## src/rtl/cordic_pkg.sv

```systemverilog
// Shared CORDIC constants: Q5.11 angle table, pi constants, FSM encoding and 1/K shift amounts.
// Used by the rotation engine (CORDIC_GAIN_COMP_EN selects the gain-compensation stage) and the vectoring stage.
package cordic_pkg;

  localparam int FIX_PI      = 6434;
  localparam int FIX_HALF_PI = 3217;

  // 1/K ~= 2^-1 + 2^-3 - 2^-6 - 2^-9 = 0.6074
  localparam int INVK_SH0 = 1;
  localparam int INVK_SH1 = 3;
  localparam int INVK_SH2 = 6;
  localparam int INVK_SH3 = 9;

  typedef enum logic [1:0] {
    ST_IDLE = 2'd0,
    ST_ITER = 2'd1,
    ST_COMP = 2'd2,
    ST_DONE = 2'd3
  } cordic_state_e;

  // atan(2^-i) in Q5.11
  function automatic int atan_lut(input int idx);
    case (idx)
      0:       return 1608;
      1:       return 949;
      2:       return 501;
      3:       return 254;
      4:       return 127;
      5:       return 63;
      6:       return 31;
      7:       return 15;
      8:       return 7;
      9:       return 3;
      10:      return 1;
      default: return 0;
    endcase
  endfunction

endpackage

```

## src/rtl/cordic_gain_comp.sv

```systemverilog
// Combinational 1/K scaler: removes the CORDIC gain with a four-term shift-add.
// Only instantiated when CORDIC_GAIN_COMP_EN is defined.
module cordic_gain_comp
  import cordic_pkg::*;
#(
  parameter int W = 18
) (
  input  logic signed [W-1:0] i_v,
  output logic signed [W-1:0] o_v
);

  assign o_v = (i_v >>> INVK_SH0) + (i_v >>> INVK_SH1)
             - (i_v >>> INVK_SH2) - (i_v >>> INVK_SH3);

endmodule

```

## src/rtl/cordic_rotation_iter.sv

```systemverilog
// Iterative rotation-mode CORDIC, one micro-rotation per clock, one transaction in flight.
// Define CORDIC_GAIN_COMP_EN to add a COMP state that scales the result by 1/K before saturation.
module cordic_rotation_iter
  import cordic_pkg::*;
#(
  parameter int WIDTH  = 16,
  parameter int N_ITER = 12,
  parameter int GUARD  = 2
) (
  input  logic                    clk,
  input  logic                    rst_n,
  input  logic                    in_valid,
  output logic                    in_ready,
  input  logic signed [WIDTH-1:0] x_in,
  input  logic signed [WIDTH-1:0] y_in,
  input  logic signed [WIDTH-1:0] theta_in,
  output logic                    out_valid,
  input  logic                    out_ready,
  output logic signed [WIDTH-1:0] x_out,
  output logic signed [WIDTH-1:0] y_out
);

  localparam int IW = WIDTH + GUARD;
  localparam int ZW = WIDTH + 2;
  localparam int CW = (N_ITER > 1) ? $clog2(N_ITER) : 1;
  localparam logic [CW-1:0]        LAST      = CW'(N_ITER - 1);
  localparam logic signed [ZW-1:0] Z_PI      = ZW'(FIX_PI);
  localparam logic signed [ZW-1:0] Z_HALF_PI = ZW'(FIX_HALF_PI);
  localparam logic signed [IW-1:0] SAT_MAX   = IW'((2 ** (WIDTH - 1)) - 1);
  localparam logic signed [IW-1:0] SAT_MIN   = -IW'(2 ** (WIDTH - 1));

  cordic_state_e          r_state, w_state_next;
  logic [CW-1:0]          r_cnt;
  logic signed [IW-1:0]   r_x, r_y;
  logic signed [ZW-1:0]   r_z;
  logic signed [WIDTH-1:0] r_x_out, r_y_out;

  logic signed [IW-1:0]   w_x_ext, w_y_ext, w_x_pre, w_y_pre;
  logic signed [ZW-1:0]   w_th_ext, w_z_pre;
  logic signed [IW-1:0]   w_x_sh, w_y_sh, w_x_rot, w_y_rot;
  logic signed [ZW-1:0]   w_atan, w_z_rot;

  function automatic logic signed [WIDTH-1:0] sat(input logic signed [IW-1:0] v);
    if (v > SAT_MAX)
      return {1'b0, {(WIDTH-1){1'b1}}};
    else if (v < SAT_MIN)
      return {1'b1, {(WIDTH-1){1'b0}}};
    else
      return v[WIDTH-1:0];
  endfunction

  assign w_x_ext  = IW'(x_in);
  assign w_y_ext  = IW'(y_in);
  assign w_th_ext = ZW'(theta_in);

  // Fold angles beyond +-pi/2 into convergence range by a 180-degree pre-rotation
  always_comb begin
    w_x_pre = w_x_ext;
    w_y_pre = w_y_ext;
    w_z_pre = w_th_ext;
    if (w_th_ext > Z_HALF_PI) begin
      w_x_pre = -w_x_ext;
      w_y_pre = -w_y_ext;
      w_z_pre = w_th_ext - Z_PI;
    end else if (w_th_ext < -Z_HALF_PI) begin
      w_x_pre = -w_x_ext;
      w_y_pre = -w_y_ext;
      w_z_pre = w_th_ext + Z_PI;
    end
  end

  assign w_x_sh = r_x >>> r_cnt;
  assign w_y_sh = r_y >>> r_cnt;
  assign w_atan = ZW'(atan_lut(int'(r_cnt)));

  always_comb begin
    w_x_rot = r_x + w_y_sh;
    w_y_rot = r_y - w_x_sh;
    w_z_rot = r_z + w_atan;
    if (!r_z[ZW-1]) begin
      w_x_rot = r_x - w_y_sh;
      w_y_rot = r_y + w_x_sh;
      w_z_rot = r_z - w_atan;
    end
  end

`ifdef CORDIC_GAIN_COMP_EN
  logic signed [IW-1:0] w_x_comp, w_y_comp;

  cordic_gain_comp #(.W(IW)) u_comp_x (.i_v(r_x), .o_v(w_x_comp));
  cordic_gain_comp #(.W(IW)) u_comp_y (.i_v(r_y), .o_v(w_y_comp));
`endif

  always_comb begin
    w_state_next = r_state;
    in_ready     = (r_state == ST_IDLE);
    out_valid    = (r_state == ST_DONE);
    case (r_state)
      ST_IDLE: if (in_valid) w_state_next = ST_ITER;
`ifdef CORDIC_GAIN_COMP_EN
      ST_ITER: if (r_cnt == LAST) w_state_next = ST_COMP;
`else
      ST_ITER: if (r_cnt == LAST) w_state_next = ST_DONE;
`endif
      ST_COMP: w_state_next = ST_DONE;
      ST_DONE: if (out_ready) w_state_next = ST_IDLE;
      default: w_state_next = ST_IDLE;
    endcase
  end

  always_ff @(posedge clk or negedge rst_n) begin
    if (!rst_n) begin
      r_state <= ST_IDLE;
      r_cnt   <= '0;
      r_x     <= '0;
      r_y     <= '0;
      r_z     <= '0;
      r_x_out <= '0;
      r_y_out <= '0;
    end else begin
      r_state <= w_state_next;
      case (r_state)
        ST_IDLE: begin
          if (in_valid) begin
            r_x   <= w_x_pre;
            r_y   <= w_y_pre;
            r_z   <= w_z_pre;
            r_cnt <= '0;
          end
        end
        ST_ITER: begin
          r_x   <= w_x_rot;
          r_y   <= w_y_rot;
          r_z   <= w_z_rot;
          r_cnt <= r_cnt + CW'(1);
`ifndef CORDIC_GAIN_COMP_EN
          if (r_cnt == LAST) begin
            r_x_out <= sat(w_x_rot);
            r_y_out <= sat(w_y_rot);
          end
`endif
        end
`ifdef CORDIC_GAIN_COMP_EN
        ST_COMP: begin
          r_x_out <= sat(w_x_comp);
          r_y_out <= sat(w_y_comp);
        end
`endif
        default: ;
      endcase
    end
  end

  assign x_out = r_x_out;
  assign y_out = r_y_out;

endmodule

```

## config.mk

```make
export PLATFORM = asap7
export DESIGN_NAME = cordic_rotation_iter
export DESIGN_NICKNAME = d
export VERILOG_FILES = /design/src/rtl/cordic_pkg.sv /design/src/rtl/cordic_gain_comp.sv /design/src/rtl/cordic_rotation_iter.sv
export SDC_FILE = /design/constraint.sdc
export NUM_CORES = 1
export LEC_CHECK = 0
export ABC_AREA = 1
export ABC_CLOCK_PERIOD_IN_PS = 1710
export BUFFER_PORTS_ARGS = -buffer_cell BUFx2_ASAP7_75t_R
export CORE_MARGIN = 2
export CORE_UTILIZATION = 40
export CORNER = TC
export CTS_BUF_LIST = BUFx4_ASAP7_75t_R BUFx8_ASAP7_75t_R
export DETAILED_ROUTE_END_ITERATION = 10
export SYNTH_ARGS = -nofsm -noshare
export SYNTH_HDL_FRONTEND = slang
export SYNTH_HIERARCHICAL = 1
export SYNTH_MINIMUM_KEEP_SIZE = 0
export SYNTH_SLANG_ARGS = --single-unit
```

## constraint.sdc

```tcl
# times in ps, capacitances in fF
create_clock -name clk -period 1710 [get_ports clk]
set_clock_uncertainty 15 [all_clocks]
set_input_delay 342 -clock clk [delete_from_list [all_inputs] [get_ports clk]]
set_output_delay 342 -clock clk [all_outputs]
set_load 0.5 [all_outputs]
```

; ---- Word-level counts from Yosys, hierarchy flattened
; Memory sizes are Yosys's and may differ from the RTL's.
; Index checks and enable logic that the tools add are counted.
[totals]
reg_bits = 92
mem_bits_ro = 176
input_bits = 52
output_inout_bits = 34
word_cells = 64
memories = 1
[memory_table]
columns = memory, depth, width, read_ports, rd_ports_with_merged_regs, write_ports, line_no
row1 = (name not given), 16, 11, 1, 0, 0, cordic_pkg.sv:23  ; case (idx)
[classes]
add_sub_neg = 11
magnitude_cmp = 6
n_eq_ne = 7
shift = 2
muxes = 25
reduce_logical = 5
[op_table]
columns = operator, count
row1 = 18-bit 2-to-1 mux, 12
row2 = 18-bit case mux with 2 select lines, 3
row3 = 16-bit 2-to-1 mux, 4
row4 = 18-bit adder, 3
row5 = 18-bit subtractor, 3
row6 = 18-bit by 16-bit greater-than comparator with 1-bit output (second input constant), 2
row7 = 18-bit by 16-bit < comparator with 1-bit output (second input constant), 2
row8 = 16-bit negation with 18-bit output, 2
row9 = 18-bit by 4-bit >>> shifter with 18-bit output, 2
row10 = 16-bit by 14-bit adder with 17-bit output (second input constant), 1
row11 = 16-bit by 14-bit subtractor with 17-bit output (second input constant), 1
row12 = 16-bit by 13-bit greater-than comparator with 1-bit output (second input constant), 1
row13 = 16-bit by 13-bit < comparator with 1-bit output (second input constant), 1
row14 = 2-bit case mux with 4 select lines, 1
row15 = 4-bit case mux with 2 select lines, 1
row16 = 2-bit 2-to-1 mux, 3
row17 = 4-bit by 1-bit adder with 4-bit output (second input constant), 1
row18 = 2-bit == test (second input constant), 2
row19 = 4-bit == test (second input constant), 1
row20 = 4-bit 2-to-1 mux, 1
row21 = 2-bit inequality test (second input constant), 2
row22 = 2-bit AND reduction, 2
row23 = 3-bit AND reduction, 1
row24 = 2-bit by 1-bit == test with 1-bit output (second input constant), 1
row25 = other kinds (3), 3

; ---- Longest topological paths before layout
; Gate-level depths: netlist of the first run.
[depth]
ltp_word = 6
mapped_depth = 27
depth_no_buf = 24

; ---- Worst setup path after synthesis of the first run
; Ideal clock, no wire load.
[synth_timing]
path_type = input port to flip-flop
startpoint = in theta_in[1]
endpoint = reg r_y[7]
setup_time_ps = 27.2
arrival_ps = 715.2
required_time_ps = 1667.8
setup_slack_ps = 952.5
stages = 16
n_path_buf = 4
path_cell_list = BUFx2 -> NOR2x1 -> AO21x1 -> AO21x1 -> AND3x1 -> OR3x1 -> NAND2x1 -> NAND2x1 -> NAND2x1 -> BUFx2 -> BUFx2 -> BUFx2 -> NAND2x1 -> XOR2x2 -> AO21x1 -> OAI22x1
[synth_between]
elab_chain_len = 5
word_cells_on_any_way = 6
cone_classes = order compare: 2 / mux: 4
[synth_rtl]
columns = element, line_no
row1 = "start, declared", cordic_rotation_iter.sv:16  ; input logic signed [WIDTH-1:0] theta_in,
row2 = 16-bit by 13-bit < comparator with 1-bit output, cordic_rotation_iter.sv:65  ; end else if (w_th_ext < -Z_HALF_PI) begin
row3 = 18-bit 2-to-1 mux, cordic_rotation_iter.sv:65
row4 = 18-bit 2-to-1 mux *, cordic_rotation_iter.sv:61  ; if (w_th_ext > Z_HALF_PI) begin
row5 = 18-bit 2-to-1 mux *, cordic_rotation_iter.sv:124  ; if (in_valid) begin
row6 = 18-bit case mux with 2 select lines *, cordic_rotation_iter.sv:122  ; case (r_state)
row7 = "end signal, assigned", cordic_rotation_iter.sv:126  ; r_y <= w_y_pre;
row8 = "end signal, assigned", cordic_rotation_iter.sv:133  ; r_y <= w_y_rot;
row9 = "end, declared", cordic_rotation_iter.sv:34  ; logic signed [IW-1:0] r_x, r_y;
; Mark *: on every way between the ends. The rest lies on a longest branch, timed or not. The select of a mux whose other input is x is not followed.
; A chain may end at the register's enable or synchronous reset.

; ---- Worst setup path in the final report of the first run
[layout_timing]
startpoint = reg r_cnt[0]
endpoint = reg r_x_out[5], in the netlist x_out[5]
[layout_between]
elab_chain_len = 6
word_cells_on_any_way = 10
cone_classes = add/sub: 2 / order compare: 2 / eq/ne: 1 / shift: 1 / mux: 3 / reduce/logical: 1
[layout_rtl]
columns = element, line_no
row1 = "start, declared", cordic_rotation_iter.sv:33  ; logic [CW-1:0] r_cnt;
row2 = "start signal, assigned", cordic_rotation_iter.sv:135  ; r_cnt <= r_cnt + CW'(1);
row3 = 18-bit by 4-bit >>> shifter with 18-bit output, cordic_rotation_iter.sv:73  ; assign w_y_sh = r_y >>> r_cnt;
row4 = 18-bit subtractor or 18-bit adder (tied branches), "cordic_rotation_iter.sv:81, cordic_rotation_iter.sv:77"
row5 = 18-bit 2-to-1 mux, cordic_rotation_iter.sv:80  ; if (!r_z[ZW-1]) begin
row6 = 18-bit by 16-bit < comparator with 1-bit output, cordic_rotation_iter.sv:46  ; else if (v < SAT_MIN)
row7 = 16-bit 2-to-1 mux, cordic_rotation_iter.sv:46
row8 = 16-bit 2-to-1 mux, cordic_rotation_iter.sv:44  ; if (v > SAT_MAX)
row9 = "end signal, assigned", cordic_rotation_iter.sv:138  ; r_x_out <= sat(w_x_rot);
row10 = "end, declared", cordic_rotation_iter.sv:36  ; logic signed [WIDTH-1:0] r_x_out, r_y_out;
; Several ways; a longest one is shown, not always the timed one.

==> flow_metrics.tcl, run 1 <==
set metrics [dict create \
    grt_pass1_vias 15686 \
    reg2reg_from "r_cnt[0]" \
    ff2ff_path_depth 21 \
    dr_wl_m3_um 2990 \
    final_common_cell "NOR2x1" \
    worstSetupStartpointType "flop" \
    post_synth_num_cell_types 45 \
    drt_first_pass_iters 4 \
    cp_num_buf_inv 1 \
    drc 0 \
    root_buffer "BUFx8" \
    hold_depth 1 \
    final_cell_mix "NOR2x1 (329), AOI21x1 (272), INVx1 (254)" \
    finalWirelength_um 5890 \
    r2r_slack_ps 715 \
    track_usage_pct 9.03 \
    cts_buffer_depth 2 \
    die-area_sq_um 774 \
    slowest_delay_ps 154 \
    gp_congestion 0.595 \
    layout_min_cycle_time_ps 995 \
    syn-cell-area_sq_um 227 \
    wl_m2_um 2250 \
    avgSynthCellArea_sq_um 0.111 \
    dr_wl_m4_um 525 \
    area_delta_synth_final_pct 3.42 \
    tns_ps 0 \
    num_vias 17480 \
    syn_inst 2053 \
    grt_start_max_net_pins 61 \
    cp_cell_sequence "INVx3 -> NAND2x1 -> AOI21x1 -> OAI21x1 -> NAND2x1 -> OAI21x1 -> NOR2x1 -> NAND2x2 -> NOR2x2 -> NAND2x1 -> OAI21x1 -> NAND2x2 -> NAND2x1 -> XOR2x2 -> NAND2x1 -> NOR2x1 -> NOR2x1 -> AOI21x1 -> XOR2x2 -> AOI21x1 -> AOI21x1" \
    drv_slew 0 \
    synth-seq-cells 92 \
    cts-buffers-inserted 9 \
    overflow 0 \
    cts.repair.resized 0 \
    critPathMostFrequentCell "NAND2x1" \
    cpMaxStageDelayCell "DFFASRHQNx1" \
    finalSetupViolCount 0 \
    ant_nets 0 \
    worstPathRequired_ps 1735 \
    ctsHoldBuffers 0 \
    finalCritPeriodShare_pct 58.2 \
    cp.arrival_ps 1020 \
    clock-sinks 92 \
    cp-end-kind "flop" \
    relSlewSlack_pct 15.9 \
    worst_pin_slew_ps 269 \
    cts_setup_buffers 0 \
    hp-start "r_z[3]" \
    fmax_mhz 1010 \
    timing.rr.end "x_out[5]" \
    path_class "flop to flop" \
    grt_pass1_wl_um 8840 \
    routedWlPerCell_um 2.55 \
    coreArea_sq_um 558 \
    cts_max_level 3 \
    diodes 0 \
    die_w_um 27.8 \
    hold_violations 0 \
    hold_end "r_z[3]" \
    cp_top_family "simple AND/OR/NAND/NOR gates" \
    clk_latency_ps 61 \
    crit_fanout 47 \
    cts_tree "done" \
    outcome "finished clean" \
    ys.warnings.count 32 \
    ios 86 \
    viasPerCell 7.57 \
    grt_setup_unrepaired "false" \
    rows 87 \
    holdCritPathClass "flop to flop" \
    first_iter_violations 275 \
    die_h_um 27.8 \
    post-dp-hpwl_um 4760 \
    clk_pin_slew_worst_paths_ps 19 \
    drive_gt1_share_pct 17.0 \
    drv_cap 0 \
    start_util_pct 40.7 \
    finalNetCount 2186 \
    synth-seq-area-share_pct 15.4 \
    io_buffers 85 \
]
==> routing by layer <==
metal / GRT usage, % / share of wire, %
M7: 0 / 0
M4: 2.63 / 8.9
M6: 0 / 0
M3: 19.3 / 51
M5: 1.30 / 2.1
M2: 20.3 / 38
==> cell families (layout without fill, tap and decap cells) <==
group	Yosys count	count (layout)	synth area share (%)
AOI/OAI and AO/OA	750	750	37.2
buffers and inverters	385	377	10.1
xor gates and xnor gates	100	100	7.07
adders and majority gates	5	5	0.386
other	1	92	0.0193
and+or+nand+nor	720	720	29.8
DFF	92	92	15.4
==> synth_stat cells, drive strengths merged <==
cell type	count	area share (%)
NOR2	342	14
AOI21	272	14
INV	263	5.1
OAI21	235	12
NAND2	231	9.1
AO21	132	5.1
BUF	122	5.0
DFFASRHQN	92	15
XOR2	80	5.7
AND2	55	2.1
OA21	53	2.4
NAND3	34	2.4
OAI22	26	1.7
AND3	25	0.96
XNOR2	20	1.4
AOI22	17	1.1
OR3	15	0.58
NOR3	9	0.69
AO32	5	0.26
OR2	4	0.15
AO22	3	0.17
FA	3	0.27
AND5	2	0.10
AO221	2	0.13
MAJ	2	0.12
OA211	2	0.10
OR5	2	0.10
AO31	1	0.10
AOI221	1	0.090
OA22	1	0.064
OR4	1	0.045
TIEHI	1	0.019
==> registers in the layout (all words and copies together) (netlist names) <==
signal	flops
r_cnt	4
y_out	16
r_state	2
r_z	18
x_out	16
r_y	18
r_x	18
==> area by class of cell <==
cell class	instances	area, sq um
clock inverter	4	0.598
clock buffer	12	1.95
sequential	92	34.9
timing repair buffer	98	7.41
multi-input combinational	1575	169
tap	174	5.07
inverter	263	11.7
fill	2958	323
tie	92	4.02
==> through the flow <==
step	utilization (%)	cell area [sq um]	cells	setup slack [ps]	hold WS, ps
floorplan	-	231	2144	953	41.4
global placement	41.6	232	2294	770	43.9
detailed placement	41.6	232	2294	753	43.7
CTS	42.0	235	2310	754	43.5
global route	42.0	235	2310	689	45.0
finish	42.0	235	2310	715	43.7
==> worst register-to-register path, stage delays in order, from the launching register on <==
cell	delay (ps)
DFFASRHQNx1	154
INVx3	125
NAND2x1	83
AOI21x1	17
OAI21x1	22
NAND2x1	20
OAI21x1	41
NOR2x1	50
NAND2x2	31
NOR2x2	28
NAND2x1	20
OAI21x1	25
NAND2x2	30
NAND2x1	14
XOR2x2	31
NAND2x1	22
NOR2x1	17
NOR2x1	15
AOI21x1	12
XOR2x2	78
AOI21x1	96
AOI21x1	29
==> worst max-delay path by stage <==
stage,depth (start not counted),end,from
detailed placement,21,x_out[6],r_cnt[0]
finish,21,x_out[5],r_cnt[0]
global route,21,x_out[5],r_cnt[0]
CTS,21,x_out[6],r_cnt[0]
global placement,21,x_out[6],r_cnt[0]
floorplan,16,r_y[7],theta_in[1]
Power of run 1 is not shown: default switching activity piles up to over one toggle a cycle in this logic, so the estimate is an artifact.
==> inputs of run 2 (changes only) <==
Settings changed: ABC_AREA 1 to 0, ABC_CLOCK_PERIOD_IN_PS 1710 to 860.
Clock period 1710 ps to 860 ps, I/O delays scaled along.
==> flow_metrics.tcl, run 2 <==
set metrics [dict create \
    routedWlPerCell_um 2.81 \
    die_h_um 26.4 \
    start_util_pct 40.5 \
    yosysTopAreaCell "DFFASRHQNx1" \
    ios 86 \
    clk_pin_slew_worst_paths_ps 21 \
    synth-seq-cells 92 \
    ant_nets 0 \
    post-dp-hpwl_um 4130 \
    outcome "finished clean" \
    clock-sinks 92 \
    avgSynthCellArea_sq_um 0.122 \
    holdCritPathClass "flop to flop" \
    finalWirelength_um 5350 \
    r2r_slack_ps 56 \
    reg2reg_from "r_cnt[1]" \
    worstPathRequired_ps 888 \
    cts_setup_buffers 0 \
    grt_setup_unrepaired "false" \
    startpoint "r_cnt[1]" \
    drt_first_pass_iters 4 \
    drc 0 \
    root_buffer "BUFx8" \
    io_buffers 85 \
    grt_pass1_wl_um 8000 \
    yosysMostFrequentCell "AO21x1" \
    die_w_um 26.4 \
    finalSetupViolCount 0 \
    cts-buffers-inserted 9 \
    final_cell_mix "AO21x1 (154), NAND2x1 (128), INVx1 (110)" \
    synth_top_area_share_pct 17.4 \
    track_usage_pct 8.95 \
    relSlewSlack_pct 10.9 \
    synth_top_flop_cell "DFFASRHQNx1" \
    hold_depth 1 \
    finalCritPeriodShare_pct 93.5 \
    hold_violations 0 \
    layout_min_cycle_time_ps 804 \
    area_delta_synth_final_pct 5.34 \
    cts_buffer_depth 2 \
    num_vias 16233 \
    worstSetupStartpointType "flop" \
    ctsHoldBuffers 0 \
    cp-end-kind "flop" \
    synth_area_leaders "DFFASRHQNx1 (17%), XNOR2x2 (8.5%), AO21x1 (6.7%)" \
    crit_fanout 70 \
    finalNetCount 1787 \
    path_class "flop to flop" \
    coreArea_sq_um 494 \
    syn-cell-area_sq_um 200 \
    overflow 0 \
    fillerInstances 2569 \
    synthArstFlopShare_pct 100 \
    diodes 0 \
    multi_input_area_sq_um 151 \
    post_synth_num_cell_types 50 \
    die-area_sq_um 695 \
    grt_pass1_vias 14277 \
    regArea_sq_um 34.9 \
    largest_registers "r_x x18, r_y x18, r_z x18" \
    drive_gt1_share_pct 39.3 \
    syn_inst 1642 \
    cp.arrival_ps 832 \
    cts_max_level 3 \
    tns_ps 0 \
    fmax_mhz 1240 \
    synthTopCellsByCount "AO21x1 (154), NAND2x1 (128), INVx1 (110), XNOR2x2 (106), BUFx2 (103)" \
    cts.repair.resized 0 \
    viasPerCell 8.54 \
    rows 82 \
    gp_congestion 0.619 \
    final_common_cell "AO21x1" \
    ys.warnings.count 32 \
    hp-start "r_z[0]" \
    drv_cap 0 \
    ff2ff_path_depth 16 \
    grt_start_max_net_pins 72 \
    cts_tree "done" \
    clk_latency_ps 62 \
    drv_slew 0 \
    synth-seq-area-share_pct 17.4 \
    worst_pin_slew_ps 285 \
    first_iter_violations 351 \
]
==> run 2: cell types whose count changed after synthesis, sizes merged, moves of 89 or more <==
| cell | delta |
|---|---|
| NAND2 | -103 |
| NOR2 | -276 |
| AOI21 | -214 |
| INV | -153 |
| OAI21 | -194 |
| OA211 | +89 |
==> run 2: path summary, 6_finish.rpt <==
path | endpoint
max | y_out[8]
min | r_z[0]
max reg2reg | y_out[8]
min reg2reg | r_z[0]
max in group asynchronous | r_z[1]
min in group asynchronous | y_out[7]
==> run 2: area by class of cell <==
type,count,area share (%)
timing repair buffer,108,4.10
sequential,92,16.5
multi-input combinational,1319,71.5
tap,164,2.27
clock inverter,7,0.671
clock buffer,9,0.747
inverter,110,2.28
tie,92,1.91
==> run 2: cell families after synthesis <==
kind of cell,share of synthesized area (%)
XOR/XNOR,12.0
flip-flops,17.4
AND/OR/NAND/NOR,23.9
adder cells (fa/ha/maj),1.49
buffers and inverters,7.25
other,0.0219
AO/OA/AOI/OAI,37.9
==> run 2: through the flow <==
step           hold WS, ps  cells  util, %  area, sq um  worst slack, ps
4_1_cts               44.5   1901     42.7          211             76.1
2_1_floorplan         42.0   1733        -          204              162
6_report              43.9   1901     42.7          211             56.3
3_3_place_gp          44.4   1885     42.1          208             89.3
5_1_grt               46.6   1901     42.7          211             44.2
3_5_place_dp          44.4   1885     42.1          208             77.0
==> run 2: worst max-delay path, cell delays in order, from the launching register on <==
cell and delay [ps]:
DFFASRHQNx1 68, BUFx6f 44, NAND2x1 37, OA211x2 48, OR3x1 30, AO221x1 52
OR2x2 32, OR4x1 74, AOI221x1 63, XNOR2x2 50, OR4x1 38, OA211x2 33
OA21x2 27, AND3x1 20, OR2x2 29, OAI21x1 49, AO22x1 40
==> run 2: routing by layer <==
layer  wire length [um]  GRT usage, %  vias up  share of wire (%)
M7                    0       0.00799        -                  0
M6                   10             0        0               0.19
M5                  103          1.52        5                1.9
M4                  415          1.94       90                7.8
M3                 2790          19.5      963                 52
M2                 2020          20.1     9157                 38
M1                    -             -     6018                  -
Power of run 2 is left out for the same reason.
==> inputs of run 3 (changes only) <==
Settings changed: CAP_MARGIN set to 15, CORE_ASPECT_RATIO set to 1.5, MAX_ROUTING_LAYER set to M5.
==> flow_metrics.tcl, run 3 (synthesis results as in run 2) <==
set metrics [dict create \
    cts_setup_buffers 0 \
    finalSetupViolCount 0 \
    cp.arrival_ps 867 \
    root_buffer "BUFx8" \
    post-dp-hpwl_um 4360 \
    largest_registers "r_x x18, r_y x18, r_z x18" \
    path_class "flop to flop" \
    setup_slack_ps 19.7 \
    viasPerCell 8.33 \
    finalNetCount 1788 \
    hp-start "r_z[0]" \
    cp-end-kind "flop" \
    fin_cells 1938 \
    layout_min_cycle_time_ps 840 \
    ctsHoldBuffers 0 \
    dr_wl_m4_um 365 \
    drt_first_pass_iters 4 \
    final_common_cell "AO21x1" \
    timing.rr.end "y_out[5]" \
    hold_violations 0 \
    drc 0 \
    outcome "finished clean" \
    cts.repair.resized 0 \
    drive_gt1_share_pct 39.3 \
    reg2reg_from "r_cnt[1]" \
    cts-buffers-inserted 9 \
    r2r_slack_ps 20 \
    cts_buffer_depth 2 \
    die_h_um 31.4 \
    ios 86 \
    coreArea_sq_um 491 \
    cts_max_level 3 \
    track_usage_pct 11.8 \
    grt_start_max_net_pins 92 \
    area_delta_synth_final_pct 5.97 \
    clock-sinks 92 \
    wl_m2_um 1870 \
    routedWlPerCell_um 2.85 \
    finalWirelength_um 5530 \
    final_cell_mix "AO21x1 (154), NAND2x1 (128), INVx1 (110)" \
    die-area_sq_um 699 \
    rows 100 \
    cp_cell_sequence "BUFx6f -> NAND2x1 -> OA211x2 -> OR3x1 -> AO221x1 -> OR2x2 -> OR4x1 -> AOI221x1 -> XNOR2x2 -> OR4x1 -> OA211x2 -> OA21x2 -> AND3x1 -> OR2x2 -> OAI21x1 -> AO22x2" \
    overflow 0 \
    crit_fanout 91 \
    startpoint "r_cnt[1]" \
    diodes 0 \
    drv_slew 0 \
    fmax_mhz 1190 \
    clk_pin_slew_worst_paths_ps 21 \
    ant_nets 0 \
    finish.instance_area_sq_um 212 \
    place_area_sq_um 209 \
    clk_latency_ps 61 \
    worstPathRequired_ps 887 \
    grt_pass1_vias 14432 \
    hold_end "r_z[0]" \
    grt_pass1_wl_um 8140 \
    grt_setup_unrepaired "false" \
    relSlewSlack_pct 28.2 \
    placed_cells 1922 \
    io_buffers 85 \
    first_iter_violations 425 \
    cts_tree "done" \
    hold_depth 1 \
    slowest_delay_ps 74 \
    dr_wl_m3_um 3070 \
    worstSetupStartpointType "flop" \
    place_worst_setup_slack_ps 50.8 \
    ff2ff_path_depth 16 \
    finalCritPeriodShare_pct 97.7 \
    cpMaxStageDelayCell "OR4x1" \
    start_util_pct 40.7 \
    die_w_um 22.3 \
    holdCritPathClass "flop to flop" \
    tns_ps 0 \
    num_vias 16144 \
    drv_cap 0 \
    worst_pin_slew_ps 230 \
    gp_congestion 0.699 \
]
run 3: final cells by class:
class                   instances  area, sq um
repair buffers                109         8.66
clock inverters                 7         1.59
tie cells                      92         4.02
multi-input cells            1319          151
fillers                      2660          279
well taps                     200         5.83
clock buffers                   9         1.57
inverters                     110         4.81
flip-flops and latches         92         34.9
run 3: worst max-delay path by stage:
stage	end	slack (ps)	cells past startpoint
finish	y_out[5]	20	16
global route	y_out[7]	17	14
CTS	y_out[5]	47	15
detailed placement	y_out[13]	51	15
global placement	y_out[8]	60	16
floorplan	y_out[0]	162	19
run 3: worst max-delay path: cells and delay by family (launching register included):
family / cells / cell delay (ps)
xor gates and xnor gates: 1 / 49
buffers and inverters: 1 / 48
and+or+nand+nor: 7 / 271
AOI/OAI and AO/OA: 7 / 312
DFF: 1 / 65
run 3: metal layers:
layer / track usage (%) / part of all wire [%] / up-vias
M1: - / - / 6020
M2: 17.4 / 34 / 9201
M3: 21.5 / 56 / 785
M4: 1.74 / 6.6 / 138
M5: 2.75 / 4.0 / 0
M6: - / 0 / 0
M7: - / 0 / -
run 3: stage by stage:
| stage | hold WS, ps | util, % |
|---|---|---|
| global placement | 44.7 | 42.5 |
| CTS | 45.5 | 43.1 |
| floorplan | 42.0 | - |
| global route | 47.1 | 43.1 |
| finish | 44.9 | 43.1 |
| detailed placement | 45.4 | 42.5 |
Power of run 3 is left out for the same reason.
